===== config.mk =====
export PLATFORM = asap7
export DESIGN_NAME = unified_mem_arbiter
export DESIGN_NICKNAME = d
export VERILOG_FILES = /design/src/rtl/unified_mem_arbiter.sv
export SDC_FILE = /design/constraint.sdc
export NUM_CORES = 1
export LEC_CHECK = 0
export BUFFER_PORTS_ARGS = -buffer_cell BUFx4_ASAP7_75t_R
export CAP_MARGIN = 20
export CELL_PAD_IN_SITES_DETAIL_PLACEMENT = 0
export CELL_PAD_IN_SITES_GLOBAL_PLACEMENT = 1
export CORE_MARGIN = 1
export CORE_UTILIZATION = 41
export CORNER = TC
export CTS_BUF_LIST = BUFx16f_ASAP7_75t_R
export DETAILED_ROUTE_END_ITERATION = 10
export PLACE_DENSITY_LB_ADDON = 0.08
export SYNTH_ARGS = -nofsm -noshare
export SYNTH_HDL_FRONTEND = slang
export SYNTH_SLANG_ARGS = --single-unit

===== constraint.sdc =====
# times in ps, capacitances in fF
create_clock -name clk -period 631 [get_ports clk]
set_input_delay 94.65 -clock clk [delete_from_list [all_inputs] [get_ports clk]]
set_output_delay 94.65 -clock clk [all_outputs]
set_load 2 [all_outputs]

===== src/rtl/unified_mem_arbiter.sv =====
// Round-robin arbiter sharing one memory port between instruction fetch (IF)
// and the load/store unit (DM). The grant is held until mem_ack, or until a
// hung transaction is aborted by the timeout counter. Read data and the
// one-cycle done/err pulses are registered back to the requester that won.
module unified_mem_arbiter #(
    parameter int AW      = 32,
    parameter int DW      = 32,
    parameter int TIMEOUT = 16
) (
    input  logic            clk,
    input  logic            rst,

    input  logic            if_req,
    input  logic [AW-1:0]   if_addr,
    output logic [DW-1:0]   if_rdata,
    output logic            if_done,

    input  logic            dm_req,
    input  logic [AW-1:0]   dm_addr,
    input  logic            dm_we,
    input  logic [DW-1:0]   dm_wdata,
    input  logic [DW/8-1:0] dm_wstrb,
    output logic [DW-1:0]   dm_rdata,
    output logic            dm_done,

    output logic            err,

    output logic            mem_req,
    output logic [AW-1:0]   mem_addr,
    output logic            mem_we,
    output logic [DW-1:0]   mem_wdata,
    output logic [DW/8-1:0] mem_wstrb,
    input  logic            mem_ack,
    input  logic [DW-1:0]   mem_rdata,

    output logic            busy,
    output logic            grant_dm
);

    typedef enum logic [1:0] {
        IDLE    = 2'd0,
        BUSY_IF = 2'd1,
        BUSY_DM = 2'd2
    } state_t;

    // The counter is always at least one bit wide, so TIMEOUT=0 still elaborates.
    localparam int             CW       = (TIMEOUT > 0) ? $clog2(TIMEOUT + 1) : 1;
    localparam logic [CW-1:0]  TO_LIMIT = CW'(TIMEOUT);

    state_t        state;
    state_t        state_next;
    logic          last_dm;      // 1 = DM was served last, so IF wins the next tie
    logic [CW-1:0] wait_cnt;

    logic          if_elig;
    logic          dm_elig;
    logic          pick_dm;
    logic          timeout_hit;
    logic          start;
    logic          finish;

    // A requester whose done pulse is high this cycle still has req asserted;
    // it must not be granted a second time off that stale request.
    assign if_elig = if_req && !if_done;
    assign dm_elig = dm_req && !dm_done;
    assign pick_dm = dm_elig && (!if_elig || !last_dm);

    // Abort on the edge where the no-ack count would reach TIMEOUT, so mem_req
    // stays high for exactly TIMEOUT cycles.
    assign timeout_hit = (TIMEOUT != 0) && !mem_ack && ((wait_cnt + CW'(1)) == TO_LIMIT);

    // State register.
    always_ff @(posedge clk) begin
        // NOTE: sequential state uses non-blocking assignments so every flop
        // samples pre-edge values regardless of block evaluation order.
        if (rst) state <= IDLE;
        else     state <= state_next;
    end

    // Next-state logic: grant from IDLE, return to IDLE on ack or abort.
    always_comb begin
        // NOTE: default first so no path through the case leaves state_next
        // unassigned, which would infer a latch.
        state_next = state;
        unique case (state)
            IDLE: begin
                if (if_elig || dm_elig) state_next = pick_dm ? BUSY_DM : BUSY_IF;
            end
            BUSY_IF, BUSY_DM: begin
                if (mem_ack || timeout_hit) state_next = IDLE;
            end
            default: state_next = IDLE;
        endcase
    end

    // Output decode: busy flag and the grant/finish strobes for the datapath.
    always_comb begin
        busy   = (state != IDLE);
        start  = (state == IDLE) && (if_elig || dm_elig);
        finish = (state != IDLE) && (mem_ack || timeout_hit);
    end

    // Registered datapath: memory command, return data, done/err pulses.
    always_ff @(posedge clk) begin
        if (rst) begin
            mem_req   <= 1'b0;
            mem_addr  <= '0;
            mem_we    <= 1'b0;
            mem_wdata <= '0;
            mem_wstrb <= '0;
            if_rdata  <= '0;
            if_done   <= 1'b0;
            dm_rdata  <= '0;
            dm_done   <= 1'b0;
            err       <= 1'b0;
            grant_dm  <= 1'b0;
            last_dm   <= 1'b1;
            wait_cnt  <= '0;
        end else begin
            if_done <= 1'b0;
            dm_done <= 1'b0;
            err     <= 1'b0;
            if (start) begin
                mem_req   <= 1'b1;
                mem_addr  <= pick_dm ? dm_addr : if_addr;
                mem_we    <= pick_dm && dm_we;
                mem_wdata <= pick_dm ? dm_wdata : '0;
                mem_wstrb <= pick_dm ? dm_wstrb : '0;
                grant_dm  <= pick_dm;
                last_dm   <= pick_dm;
                wait_cnt  <= '0;
            end else if (finish) begin
                mem_req <= 1'b0;
                err     <= !mem_ack;
                if (state == BUSY_DM) begin
                    dm_done  <= 1'b1;
                    dm_rdata <= mem_ack ? mem_rdata : '0;
                end else begin
                    if_done  <= 1'b1;
                    if_rdata <= mem_ack ? mem_rdata : '0;
                end
            end else if (state != IDLE) begin
                wait_cnt <= wait_cnt + CW'(1);
            end
        end
    end

endmodule


# == After elaboration in Yosys (flattened, before gate mapping) ==
# Index checks and enable logic that the tools add are counted.
# W data, S select, Z words.
# word_totals
mem_bits_rw,0
mem_count,0
elab_cells,60
mem_bits_ro,0
latchBits,0
reg_bits,146
output_inout_bits,139
# classes
n_eq_ne,5
reduce_logical,25
addsub,1
multipliers,0
n_bitwise,3
n_div,0
n_lt_le_gt_ge,0
shifts,0
n_mux,12
# ops
operator,count
$mux W32,3
$logic_and A1 B1 Y1,7
$mux W2,3
$reduce_and A3 Y1,2
$add A5 B1 Y5 const B,1
$eq A5 B5 Y1 const B,1
$logic_not A1 Y1,5
$mux W1,4
$mux W4,1
$ne A2 B2 Y1 const B,2
$pmux W2 S2,1
$reduce_and A2 Y1,2
$reduce_bool A2 Y1,2
$reduce_or A2 Y1,2
$logic_or A1 B1 Y1,3
$not A1 Y1,3
$reduce_or A3 Y1,1
$eq A2 B1 Y1 const B,1
$eq A2 B2 Y1 const B,1
$logic_not A2 Y1,1

# == Longest topological paths before layout ==
# Gate-level depths: netlist of the first run.
# depth
ltp_word,8
ltp_mapped,6
ltp_nobuf,4

# == Least setup slack after synthesis of the first run ==
# No wires, ideal clock.
# synth_timing
path_kind,input port to flip-flop
start,in if_req
end,reg mem_wdata[10]
slack_ps,365.5
setup_ps,20.4
cell_stages,6
arrival_time_ps,245.1
t_required_ps,610.6
n_path_buf,2
path_cell_list,NAND2x1 -> OR2x2 -> AND3x1 -> BUFx3 -> BUFx3 -> AO32x1
# synth_via
elab_chain_len,5
elab_cells_between_ends,7
cone_classes,1 x mux; 6 x reduce/logical
# synth_rtl
item,line_no,source
"start, declared",13,"input logic if_req,"
$logic_and A1 B1 Y1 *,64,assign if_elig = if_req && !if_done;
$logic_not A1 Y1,66,assign pick_dm = dm_elig && (!if_elig || !last_dm);
$logic_or A1 B1 Y1,66,
$logic_and A1 B1 Y1,66,
$mux W32,127,mem_wdata <= pick_dm ? dm_wdata : '0;
"end signal, assigned",127,
"end, declared",31,"output logic [DW-1:0] mem_wdata,"
# Every way passes the cells marked *; elsewhere a longest branch is shown, timed or not.
# A chain may end at the register's enable or synchronous reset.

# == Final worst setup path of the first run ==
# layout_timing
start,reg wait_cnt[1]
end,reg dm_rdata[14]
# layout_via
elab_chain_len,6
# layout_rtl
item,line_no,source
"start, declared",53,logic [CW-1:0] wait_cnt;
"start signal, assigned",143,wait_cnt <= wait_cnt + CW'(1);
$add A5 B1 Y5,70,assign timeout_hit = (TIMEOUT != 0) && !mem_ack && ((wait_cnt + CW'(1)) == TO_LIMIT);
$eq A5 B5 Y1,70,
$logic_and A1 B1 Y1,70,
$logic_or A1 B1 Y1,100,finish = (state != IDLE) && (mem_ack || timeout_hit);
$logic_and A1 B1 Y1,100,
$reduce_and A3 Y1 (no line),--,
"end signal, assigned",137,dm_rdata <= mem_ack ? mem_rdata : '0;
"end, declared",23,"output logic [DW-1:0] dm_rdata,"
# Every way passes these cells.

==> results of run 1 <==
cell usage after synthesis (all sizes together):
master / n / share of area (%)
AND3: 41 / 3.9
OR4: 2 / 0.22
OR3: 1 / 0.094
INV: 147 / 6.9
AND2: 5 / 0.53
BUF: 63 / 5.5
DFFHQN: 146 / 46
OA211: 36 / 4.5
AO21: 67 / 6.3
NAND2: 69 / 6.6
OA21: 2 / 0.22
AOI21: 67 / 8.4
AO221: 33 / 5.2
AO32: 38 / 4.8
NOR2: 1 / 0.094
OAI21: 3 / 0.38
XNOR2: 1 / 0.17
OR2: 3 / 0.28
placed cells by master (no fill, tap or decap):
cell and count:
CKINVDCx5p33 3, INVx1 146, NOR2x1 1, BUFx4 276
BUFx16f 19, DFFHQNx1 146, OR4x1 2, OR3x1 1
BUFx6f 2, AO21x2 1, XNOR2x2 1, AO221x1 33
NAND2x1 68, AND2x4 1, OA211x2 36, INVx5 1
AO32x1 38, OA21x2 2, CKINVDCx6p67 2, INVx2 4
AO21x1 66, OR2x2 3, BUFx3 5, AND3x1 41
AOI21x1 67, INVx6 4, NAND2x2 1, AND2x2 4
OAI21x1 3
cell families after synthesis:
kind of cell              after synthesis
AOI/OAI and AO/OA                     246
xor gates and xnor gates                1
buffers and inverters                 210
DFF                                   146
and+or+nand+nor                       122
power groups by stage:
stage / Sequential (mW) / Clock [mW] / Combinational, mW
finish: 0.328 / 0.359 / 0.193
global route: 0.329 / 0.371 / 0.203
CTS: 0.328 / 0.363 / 0.195
detailed placement: 0.336 / 0 / 0.194
global placement: 0.335 / 0 / 0.191
floorplan: 0.334 / 0 / 0.123
critical path: cells and delay by family (launching register included):
family          cells  cell delay, ps
flops               1              63
simple gates        1              55
buf+inv             1              81
compound gates      3             147
sequential cells by signal, indices dropped and copies added (netlist names):
register	count
grant_dm	1
mem_wdata	32
wait_cnt	5
dm_done	1
mem_we	1
err	1
last_dm	1
mem_wstrb	4
mem_addr	32
if_done	1
state	2
mem_req	1
dm_rdata	32
if_rdata	32
per-layer routing:
metal	up-vias	track usage (%)	routed length, um
M4	172	4.424	286
M1	2924	-	-
M2	3922	21.10	854
M6	0	0	0
M3	481	18.81	1083
M5	0	4.994	175
M7	-	0	0
worst min-delay path by stage:
stage                       startpoint            end  depth (start not counted)
after floorplan                last_dm        last_dm                          1
after global placement         last_dm        last_dm                          1
after detailed placement       last_dm        last_dm                          1
after CTS                      last_dm        last_dm                          1
after global routing      dm_wdata[15]  mem_wdata[15]                          2
final                          last_dm        last_dm                          1
layout make-up:
| type | instances | area, um^2 | share of cell area [%] |
|---|---|---|---|
| clock inverters | 13 | 2.406 | 1.875 |
| well taps | 110 | 3.208 | 2.500 |
| multi-input cells | 369 | 38.67 | 30.14 |
| inverters | 147 | 6.444 | 5.023 |
| clock buffers | 19 | 6.094 | 4.751 |
| repair buffers | 283 | 28.90 | 22.53 |
| flip-flops and latches | 146 | 42.57 | 33.19 |
==> key figures, run 1 <==
Yosys
  • Mapped Nets: around 860
  • Simple-Gate Fraction of Synth Area: 11.66%
  • Syn Area/Cell: 0.1280 um^2
  • Main combinational cell family by area after synthesis: compound AO/OA/AOI/OAI gates
  • Post-synthesis compound-gate area fraction: between 20 and 30%
  • Synth warn: 1
  • Sequential-to-total area share from yosys stat: 45.87%
  • Adder-cell share of the synthesized area: 0%
  • Netlist cell types: 24
  • Xor and xnor fraction of the mapped netlist area: 0.1728%
  • Synthesized area: 92.82 um^2
  • Cells after Synth: 725
  • Flops & latches, synth: 146

Floorplanning
  • Row Count: 55
  • Die W: 17.05 um
  • Die height: 17.05 um
  • Io pins: 277
  • Initial Util: 41.63%
  • DIE AREA: 290.5 um^2
  • Core area: 222.9 um^2

Pwr
  • Net Sw Power: 0.2455 mW
  • Cell-internal power: 0.6344 mW
  • IR Drop Worst-Case VDD: between 3 and 4 mV
  • Logic pwr share: between 20% and 30%
  • Leak: approximately 130 nW
  • Net Sw Frac: 27.89%
  • Sequential share of power: 37.3%
  • Clock Power Share: approximately two fifths
  • Power Dens Cells: between 6000 and 7000 nW/um^2
  • Power Total: 0.8800 mW

Timing
  • Final setup fails: 0
  • Relative slew slack: 9.372%
  • Setup_tns: 0 ps
  • Hold Slack: 58.35 ps
  • Worst Tran Pin Value: 290.0 ps
  • Post-route setup slack: 260.9 ps
  • RSZ-0062 raised after global routing: no
  • Max Clock Skew: ~5.4 ps
  • Hold Fails Final Rpt: 0
  • Max Freq: around 2.7 GHz
  • Final Cycle Share: a little under 60%
  • Clock period minus worst slack: 370.1 ps
  • Pins over their slew limit: 0

Detailed routing
  • ANT nets after route: 0
  • Via count: approximately 7,500
  • Wire length per cell: roughly 2.2 um
  • Drt first pass iters: 4
  • DRT iter0 DRCs: 213
  • Number of remaining DRC errors: 0
  • Final wirelength: around 2.4 mm
  • Via density: just under 7

Clocking
  • Resize count post-CTS: 0
  • Hold_buf cts: 0
  • Post-CTS Setup Repair Bufs: 0
  • CTS Root Cell: BUFx16f
  • Clk sink count: 146
  • Clock transition at path regs: 12 ps
  • CTS Buffer Depth: 2
  • CTS buffer count: 17
  • Worst skew pair latency: 59 ps
  • CTS tree: done
  • H-tree Lvls: 4

Critical path
  • R2r setup slk: 261 ps
  • Critical Path End Type: register
  • Worst R2R End: dm_rdata[14]
  • Critical path arrival: 414 ps
  • Slowest CP cell: OAI21x1
  • Worst-path fanout max: 38
  • Crit path from: wait_cnt[1]
  • Crit path to: dm_rdata[14]
  • Critical Path RT: 675 ps
  • Worst path cell trace: OR4x1 -> OAI21x1 -> BUFx3 -> AO21x1 -> AOI21x1
  • Kind of critical path: register to register
  • Origin of the critical flop-to-flop path: wait_cnt[1]
  • Startpoint types: register
  • CP max stage delay: approximately 100 ps
  • FF-to-FF path depth: 5

Final layout
  • Ant. Diodes: 0
  • Layout cell share with drive strength beyond 1: between 30% and 40%
  • Final Util: 57.55%
  • Fillcell total: 1,174
  • Nets: 1,102
  • Fin area: around 130 um^2
  • Layout area overhead: 38.22%
  • Finished Layout Cells: 1,087

Run status
  • Outcome: complete, no violations

Placed design
  • Pre-CTS setup slack: 195.2 ps
  • Detail Placement HPWL: 1.674 mm
  • GP Congestion: 0.5563
  • PortBufs: 276
  • Area after DPL: 119.8 um^2
  • Placed Cells: 1,055

GRT
  • Largest net degree at the start of global routing: 78
  • Gr ovfl total: 0
  • Global Route Usage Sum: 9.984%
  • First-pass GRT wire length: 3.674 mm
  • Vias in the first global route: 7,455

Flow run
  • Max Cap Viol: 0

Min path
  • HP Class: register to register
Power figures use the tool's default switching activity.
==> run 2: changes to the inputs <==
- ABC_AREA: not set -> 1
- CORE_UTILIZATION: 41 -> 39
- clock period: 631 -> 380 ps (I/O delays scaled with it)
==> run 2 against run 1 <==
Against the previous run: clock power up 71%; clock skew down 0.48 ps; core utilization down 4.2 points; count of clock-buffer cells in the layout up 1; register-to-register slack worse by 200 ps; combinational power up 80%; hold slack worse by 32 ps; sequential share of layout area down 3.3 points; highest routed layer unchanged.
==> key figures, run 2 <==
GRT
  • Gr ovfl total: 0
  • Vias in the first global route: 7,163
  • Largest net degree at the start of global routing: ~70
  • First-pass GRT wire length: 3.685 mm
  • Global Route Usage Sum: 8.351%

Yosys
  • Cells after Synth: 894
  • Synth warn: 1
  • Syn Area/Cell: ~0.12 um^2
  • Synth async-reset ratio: 0%
  • Top cell type's share of synthesized area: between 40% and 50%
  • Post-synth top area cell: DFFHQNx1
  • Flops & latches, synth: 146
  • Most frequent cells after synthesis: INVx1, NAND2x1, DFFHQNx1, AOI21x1, OR3x1
  • Netlist cell types: 23
  • Most frequent cell after synthesis: INVx1
  • Synthesized area: 106.3 um^2
  • Sequential-to-total area share from yosys stat: 40.07%
  • Post-synth top flop: DFFHQNx1
  • Mapped Nets: a little over 1,000
  • Top cells by area, synth: DFFHQNx1, NAND2x1, INVx1

Timing
  • Final Cycle Share: 85.03%
  • Pins over their slew limit: 0
  • Clock period minus worst slack: ~320 ps
  • Max Clock Skew: 4.902 ps
  • Max Freq: 3.095 GHz
  • Setup_tns: 0 ps
  • Relative slew slack: 29.94%
  • Hold Fails Final Rpt: 0
  • Worst Tran Pin Value: 224.2 ps
  • Final setup fails: 0
  • RSZ-0062 raised after global routing: no

Clocking
  • CTS tree: done
  • CTS Buffer Depth: 2
  • Resize count post-CTS: 0
  • Clk sink count: ~150
  • Hold_buf cts: 0
  • CTS Root Cell: BUFx16f
  • Post-CTS Setup Repair Bufs: 0
  • CTS buffer count: 17
  • H-tree Lvls: 4
  • Worst skew pair latency: about 60 ps
  • Clock transition at path regs: 14 ps

Floorplanning
  • Row Count: 60
  • Die height: about 19 um
  • Io pins: 277
  • Die W: 18.51 um
  • DIE AREA: 342.5 um^2
  • Core area: 266.8 um^2
  • Initial Util: 39.83%

Run status
  • Outcome: complete, no violations

Final layout
  • Most common cell after layout, fill and taps aside: BUFx4
  • Most frequent cells in the layout: BUFx4, INVx1, NAND2x1, DFFHQNx1, AOI21x1
  • Layout cell share with drive strength beyond 1: roughly 30%
  • Layout area overhead: 33.88%
  • Final Util: 53.32%
  • Ant. Diodes: 0
  • Nets: approximately 1,300

Pwr
  • Leak: 138.9 nW
  • IR Drop Worst-Case VDD: 5.691 mV
  • Power Dens Cells: 10,550 nW/um^2
  • Power Total: about 1.5 mW

Critical path
  • Kind of critical path: register to register
  • Worst-path fanout max: 34
  • Origin of the critical flop-to-flop path: state[0]
  • CP bufs+invs: 4
  • Critical path arrival: 361 ps
  • Critical Path End Type: register
  • Slowest CP cell: DFFHQNx1
  • Crit path from: state[0]
  • Startpoint types: register
  • Critical Path RT: roughly 420 ps
  • Worst path cell trace: BUFx3 -> INVx1 -> NOR2x1 -> INVx1 -> BUFx3 -> OR3x1 -> AOI21x1
  • Cell family with most CP delay: buffers and inverters
  • CP max stage delay: 56 ps

Min path
  • Hold_sp: dm_wdata[13]
  • HP Class: input pin to register

Detailed routing
  • DRT iter0 DRCs: 103
  • Via density: 5.878
  • Drt first pass iters: 3
  • Via count: between 7,000 and 8,000
  • Number of remaining DRC errors: 0
  • Wire length per cell: 1.845 um
  • Final wirelength: around 2.4 mm
  • ANT nets after route: 0

Placed design
  • Detail Placement HPWL: between 1.5 and 2 mm
  • PortBufs: between 200 and 300
  • GP Congestion: 0.5342

Flow run
  • Max Cap Viol: 0
## run 2: cell count changes after synthesis, sizes merged, moves of 38 or more
cell / previous run / this run
AND3: 41 / 2
NAND2: 69 / 205
OR3: 1 / 64
NOR2: 1 / 45
AO32: 38 / 0
AO21: 67 / 1
INV: 147 / 214
## run 2: layer usage
metal / share of wire, % / GRT usage, % / wire, um / up-vias
M1: - / - / - / 3190
M2: 40 / 18.77 / 938 / 3762
M3: 42 / 14.23 / 985 / 396
M4: 11 / 4.376 / 255 / 170
M5: 7.6 / 4.237 / 180 / 0
M6: 0 / 0 / 0 / 0
M7: 0 / 0 / 0 / -
## run 2: worst paths after layout
check             cells after the start  slack (ps)       endpoint
setup / recovery                      7          57   dm_rdata[19]
hold / removal                        3          27  mem_wdata[13]
setup reg to reg                      7          57   dm_rdata[19]
hold reg to reg                       1          52  mem_wdata[21]
## run 2: kinds of logic (layout without fill, tap and decap cells)
group                  after synthesis  in the layout  synth area share, %
AND/OR/NAND/NOR                    323            323                27.39
XOR/XNOR                             3              3               0.4528
AO/OA/AOI/OAI                      154            154                18.08
flip-flops                         146            146                40.07
buffers and inverters              268            533                14.01
## run 2: power by group
group / switching [mW] / internal [mW] / total [mW]
logic: 0.198 / 0.150 / 0.348
registers: 0.0152 / 0.524 / 0.539
clock network: 0.236 / 0.379 / 0.614
total: 0.449 / 1.05 / 1.50
## run 2: tightest hold or removal path: stages
cell     delay [ps]
BUFx4            22
NAND2x1          12
OAI22x1           9
## run 2: area by class of cell
cell class	instances	area [um^2]
clock buffers	20	6.415
flip-flops and latches	146	42.57
well taps	120	3.499
inverters	214	9.506
multi-input cells	480	48.80
fillers	1533	124.6
repair buffers	287	29.36
clock inverters	12	2.100
## run 2: through the flow
stage                     std cells  setup WS [ps]  cell area, um^2  hold slack [ps]
final                          1279          56.90            142.3            26.84
after global placement         1247          70.00            133.7            52.57
after CTS                      1279          59.19            142.3            24.37
after floorplan                 894          139.8            106.3            51.33
after detailed placement       1247          69.54            133.7            52.51
after global routing           1279          42.99            142.3            23.64
==> run 3: changes to the inputs <==
- CORE_UTILIZATION: 39 -> 30
- GPL_TIMING_DRIVEN: not set -> 1
==> run 3 against run 2 <==
Against the previous run: non-clock buffer count increased by 5; sequential share of layout area up 0.17 points; sequential power is essentially flat; count of clock-buffer cells in the layout decreased by 2; combinational power is 1% higher; largest power group is now sequential cells; cell count rose by 1.7%; via count decreased by 0.39%.
==> key figures, run 3 (synthesis gave the netlist of run 2 again) <==
Run status
  • Outcome: complete, no violations

GRT
  • Vias in the first global route: 7,363
  • Largest net degree at the start of global routing: 69
  • Global Route Usage Sum: 7.386%
  • Gr ovfl total: 0
  • First-pass GRT wire length: 3.958 mm

Critical path
  • Critical path arrival: between 300 and 400 ps
  • Critical Path RT: 424 ps
  • Worst-path fanout max: 66
  • FF-to-FF path depth: 6
  • Worst path depth: 6
  • Worst R2R End: mem_addr[2]
  • R2r setup slk: roughly 83 ps
  • Most used cell along the critical path: NAND2x1
  • Kind of critical path: register to register
  • Critical Path End Type: register
  • Startpoint types: register
  • Slowest CP cell: DFFHQNx1
  • Cell family with most CP delay: simple AND/OR/NAND/NOR gates
  • CP bufs+invs: 1
  • Worst path cell trace: AND2x2 -> OA21x2 -> BUFx6f -> NAND2x1 -> NAND2x1 -> OAI21x1
  • Origin of the critical flop-to-flop path: dm_done
  • CP max stage delay: 54 ps

Timing
  • Max Freq: 3.365 GHz
  • RSZ-0062 raised after global routing: no
  • Hold Fails Final Rpt: 0
  • Relative slew slack: roughly a quarter
  • Setup_tns: 0 ps
  • Max Clock Skew: around 6.0 ps
  • Pins over their slew limit: 0
  • Final Cycle Share: 78.21%
  • Final setup fails: 0
  • Worst Tran Pin Value: 241.1 ps
  • Clock period minus worst slack: 297.2 ps

Final layout
  • Most frequent cells in the layout: BUFx4, INVx1, NAND2x1, DFFHQNx1, AOI21x1
  • Layout area overhead: 33.11%
  • Nets: 1,289
  • Ant. Diodes: 0
  • Layout cell share with drive strength beyond 1: 30.01%
  • Most common cell after layout, fill and taps aside: BUFx4

Clocking
  • Worst skew pair latency: 61 ps
  • H-tree Lvls: 4
  • Resize count post-CTS: 0
  • CTS Buffer Depth: 2
  • Hold_buf cts: 0
  • CTS Root Cell: BUFx16f
  • Clock transition at path regs: between 10 and 15 ps
  • Post-CTS Setup Repair Bufs: 0
  • CTS tree: done
  • Clk sink count: between 100 and 150
  • CTS buffer count: 17

Floorplanning
  • Core area: 350.1 um^2
  • Io pins: approximately 280
  • Die W: 20.82 um
  • DIE AREA: 433.5 um^2
  • Die height: about 21 um
  • Initial Util: about 30%
  • Row Count: 69

Min path
  • Hold depth: 3
  • Hold_sp: dm_wdata[20]
  • Worst Hold End: mem_wdata[20]
  • HP Class: input pin to register

Detailed routing
  • ANT nets after route: 0
  • DRT iter0 DRCs: between 70 and 80
  • Drt first pass iters: 3
  • DR WL M3: 1.085 mm
  • DRT M2 WL: 1.063 mm
  • Via density: roughly 5.8
  • M4 wire length: about 270 um
  • Top sig layer: M5
  • Via count: around 7,500
  • Final wirelength: approximately 2.6 mm
  • Number of remaining DRC errors: 0
  • Wire length per cell: 1.988 um

Pwr
  • Power Total: 1.432 mW
  • Power Dens Cells: 10,120 nW/um^2
  • Leak: 138.2 nW
  • IR Drop Worst-Case VDD: 4.922 mV

Placed design
  • Detail Placement HPWL: around 1.9 mm
  • PortBufs: between 200 and 300
  • GP Congestion: roughly 0.54

Flow run
  • Max Cap Viol: 0
[run 3: cell types whose count changed in the layout (fill, tap and decap cells not counted), sizes merged]
| cell | before | now |
|---|---|---|
| INV | 222 | 227 |
| CKINVDC | 4 | 0 |
| BUF | 307 | 310 |
[run 3: layout make-up]
class	instances	area, um^2
fill	1893	208.7
multi-input combinational	480	48.80
sequential	146	42.57
timing repair buffer	292	29.92
inverter	214	9.506
clock buffer	18	5.774
tap	138	4.024
clock inverter	13	0.8456
[run 3: worst register-to-register path: cells and delay by family (launching register included)]
kind / cells / stage delay (ps)
flops: 1 / 54
compound gates: 2 / 36
buf+inv: 1 / 30
simple gates: 3 / 160
[run 3: worst max path at each step]
| stage | start | end | slack, ps |
|---|---|---|---|
| floorplan | wait_cnt[1] | dm_rdata[18] | 140 |
| global placement | state[0] | dm_rdata[24] | 99 |
| detailed placement | state[0] | dm_rdata[23] | 97 |
| CTS | state[0] | dm_rdata[25] | 88 |
| global route | state[0] | dm_rdata[25] | 73 |
| finish | dm_done | mem_addr[2] | 83 |
[run 3: per-stage QoR]
| step | instances | area [um^2] | hold WS, ps | util, % | worst slack [ps] |
|---|---|---|---|---|---|
| floorplan | 894 | 106.3 | 51.33 | - | 139.8 |
| global placement | 1270 | 134.8 | 52.51 | 38.51 | 99.35 |
| detailed placement | 1270 | 134.8 | 52.53 | 38.51 | 96.77 |
| CTS | 1301 | 141.4 | 21.33 | 40.40 | 88.32 |
| global route | 1301 | 141.4 | 22.21 | 40.40 | 72.89 |
| finish | 1301 | 141.4 | 24.50 | 40.40 | 82.82 |
[run 3: per-layer routing]
metal	track usage (%)	vias up
M6	0	0
M1	-	3199
M3	12.70	381
M7	0	-
M5	3.468	0
M2	16.46	3744
M4	4.002	165
[run 3: power breakdown]
group          internal, mW  total [mW]  switching (mW)
Clock                 0.332       0.539           0.207
Sequential            0.525       0.540          0.0154
Combinational         0.152       0.353           0.200
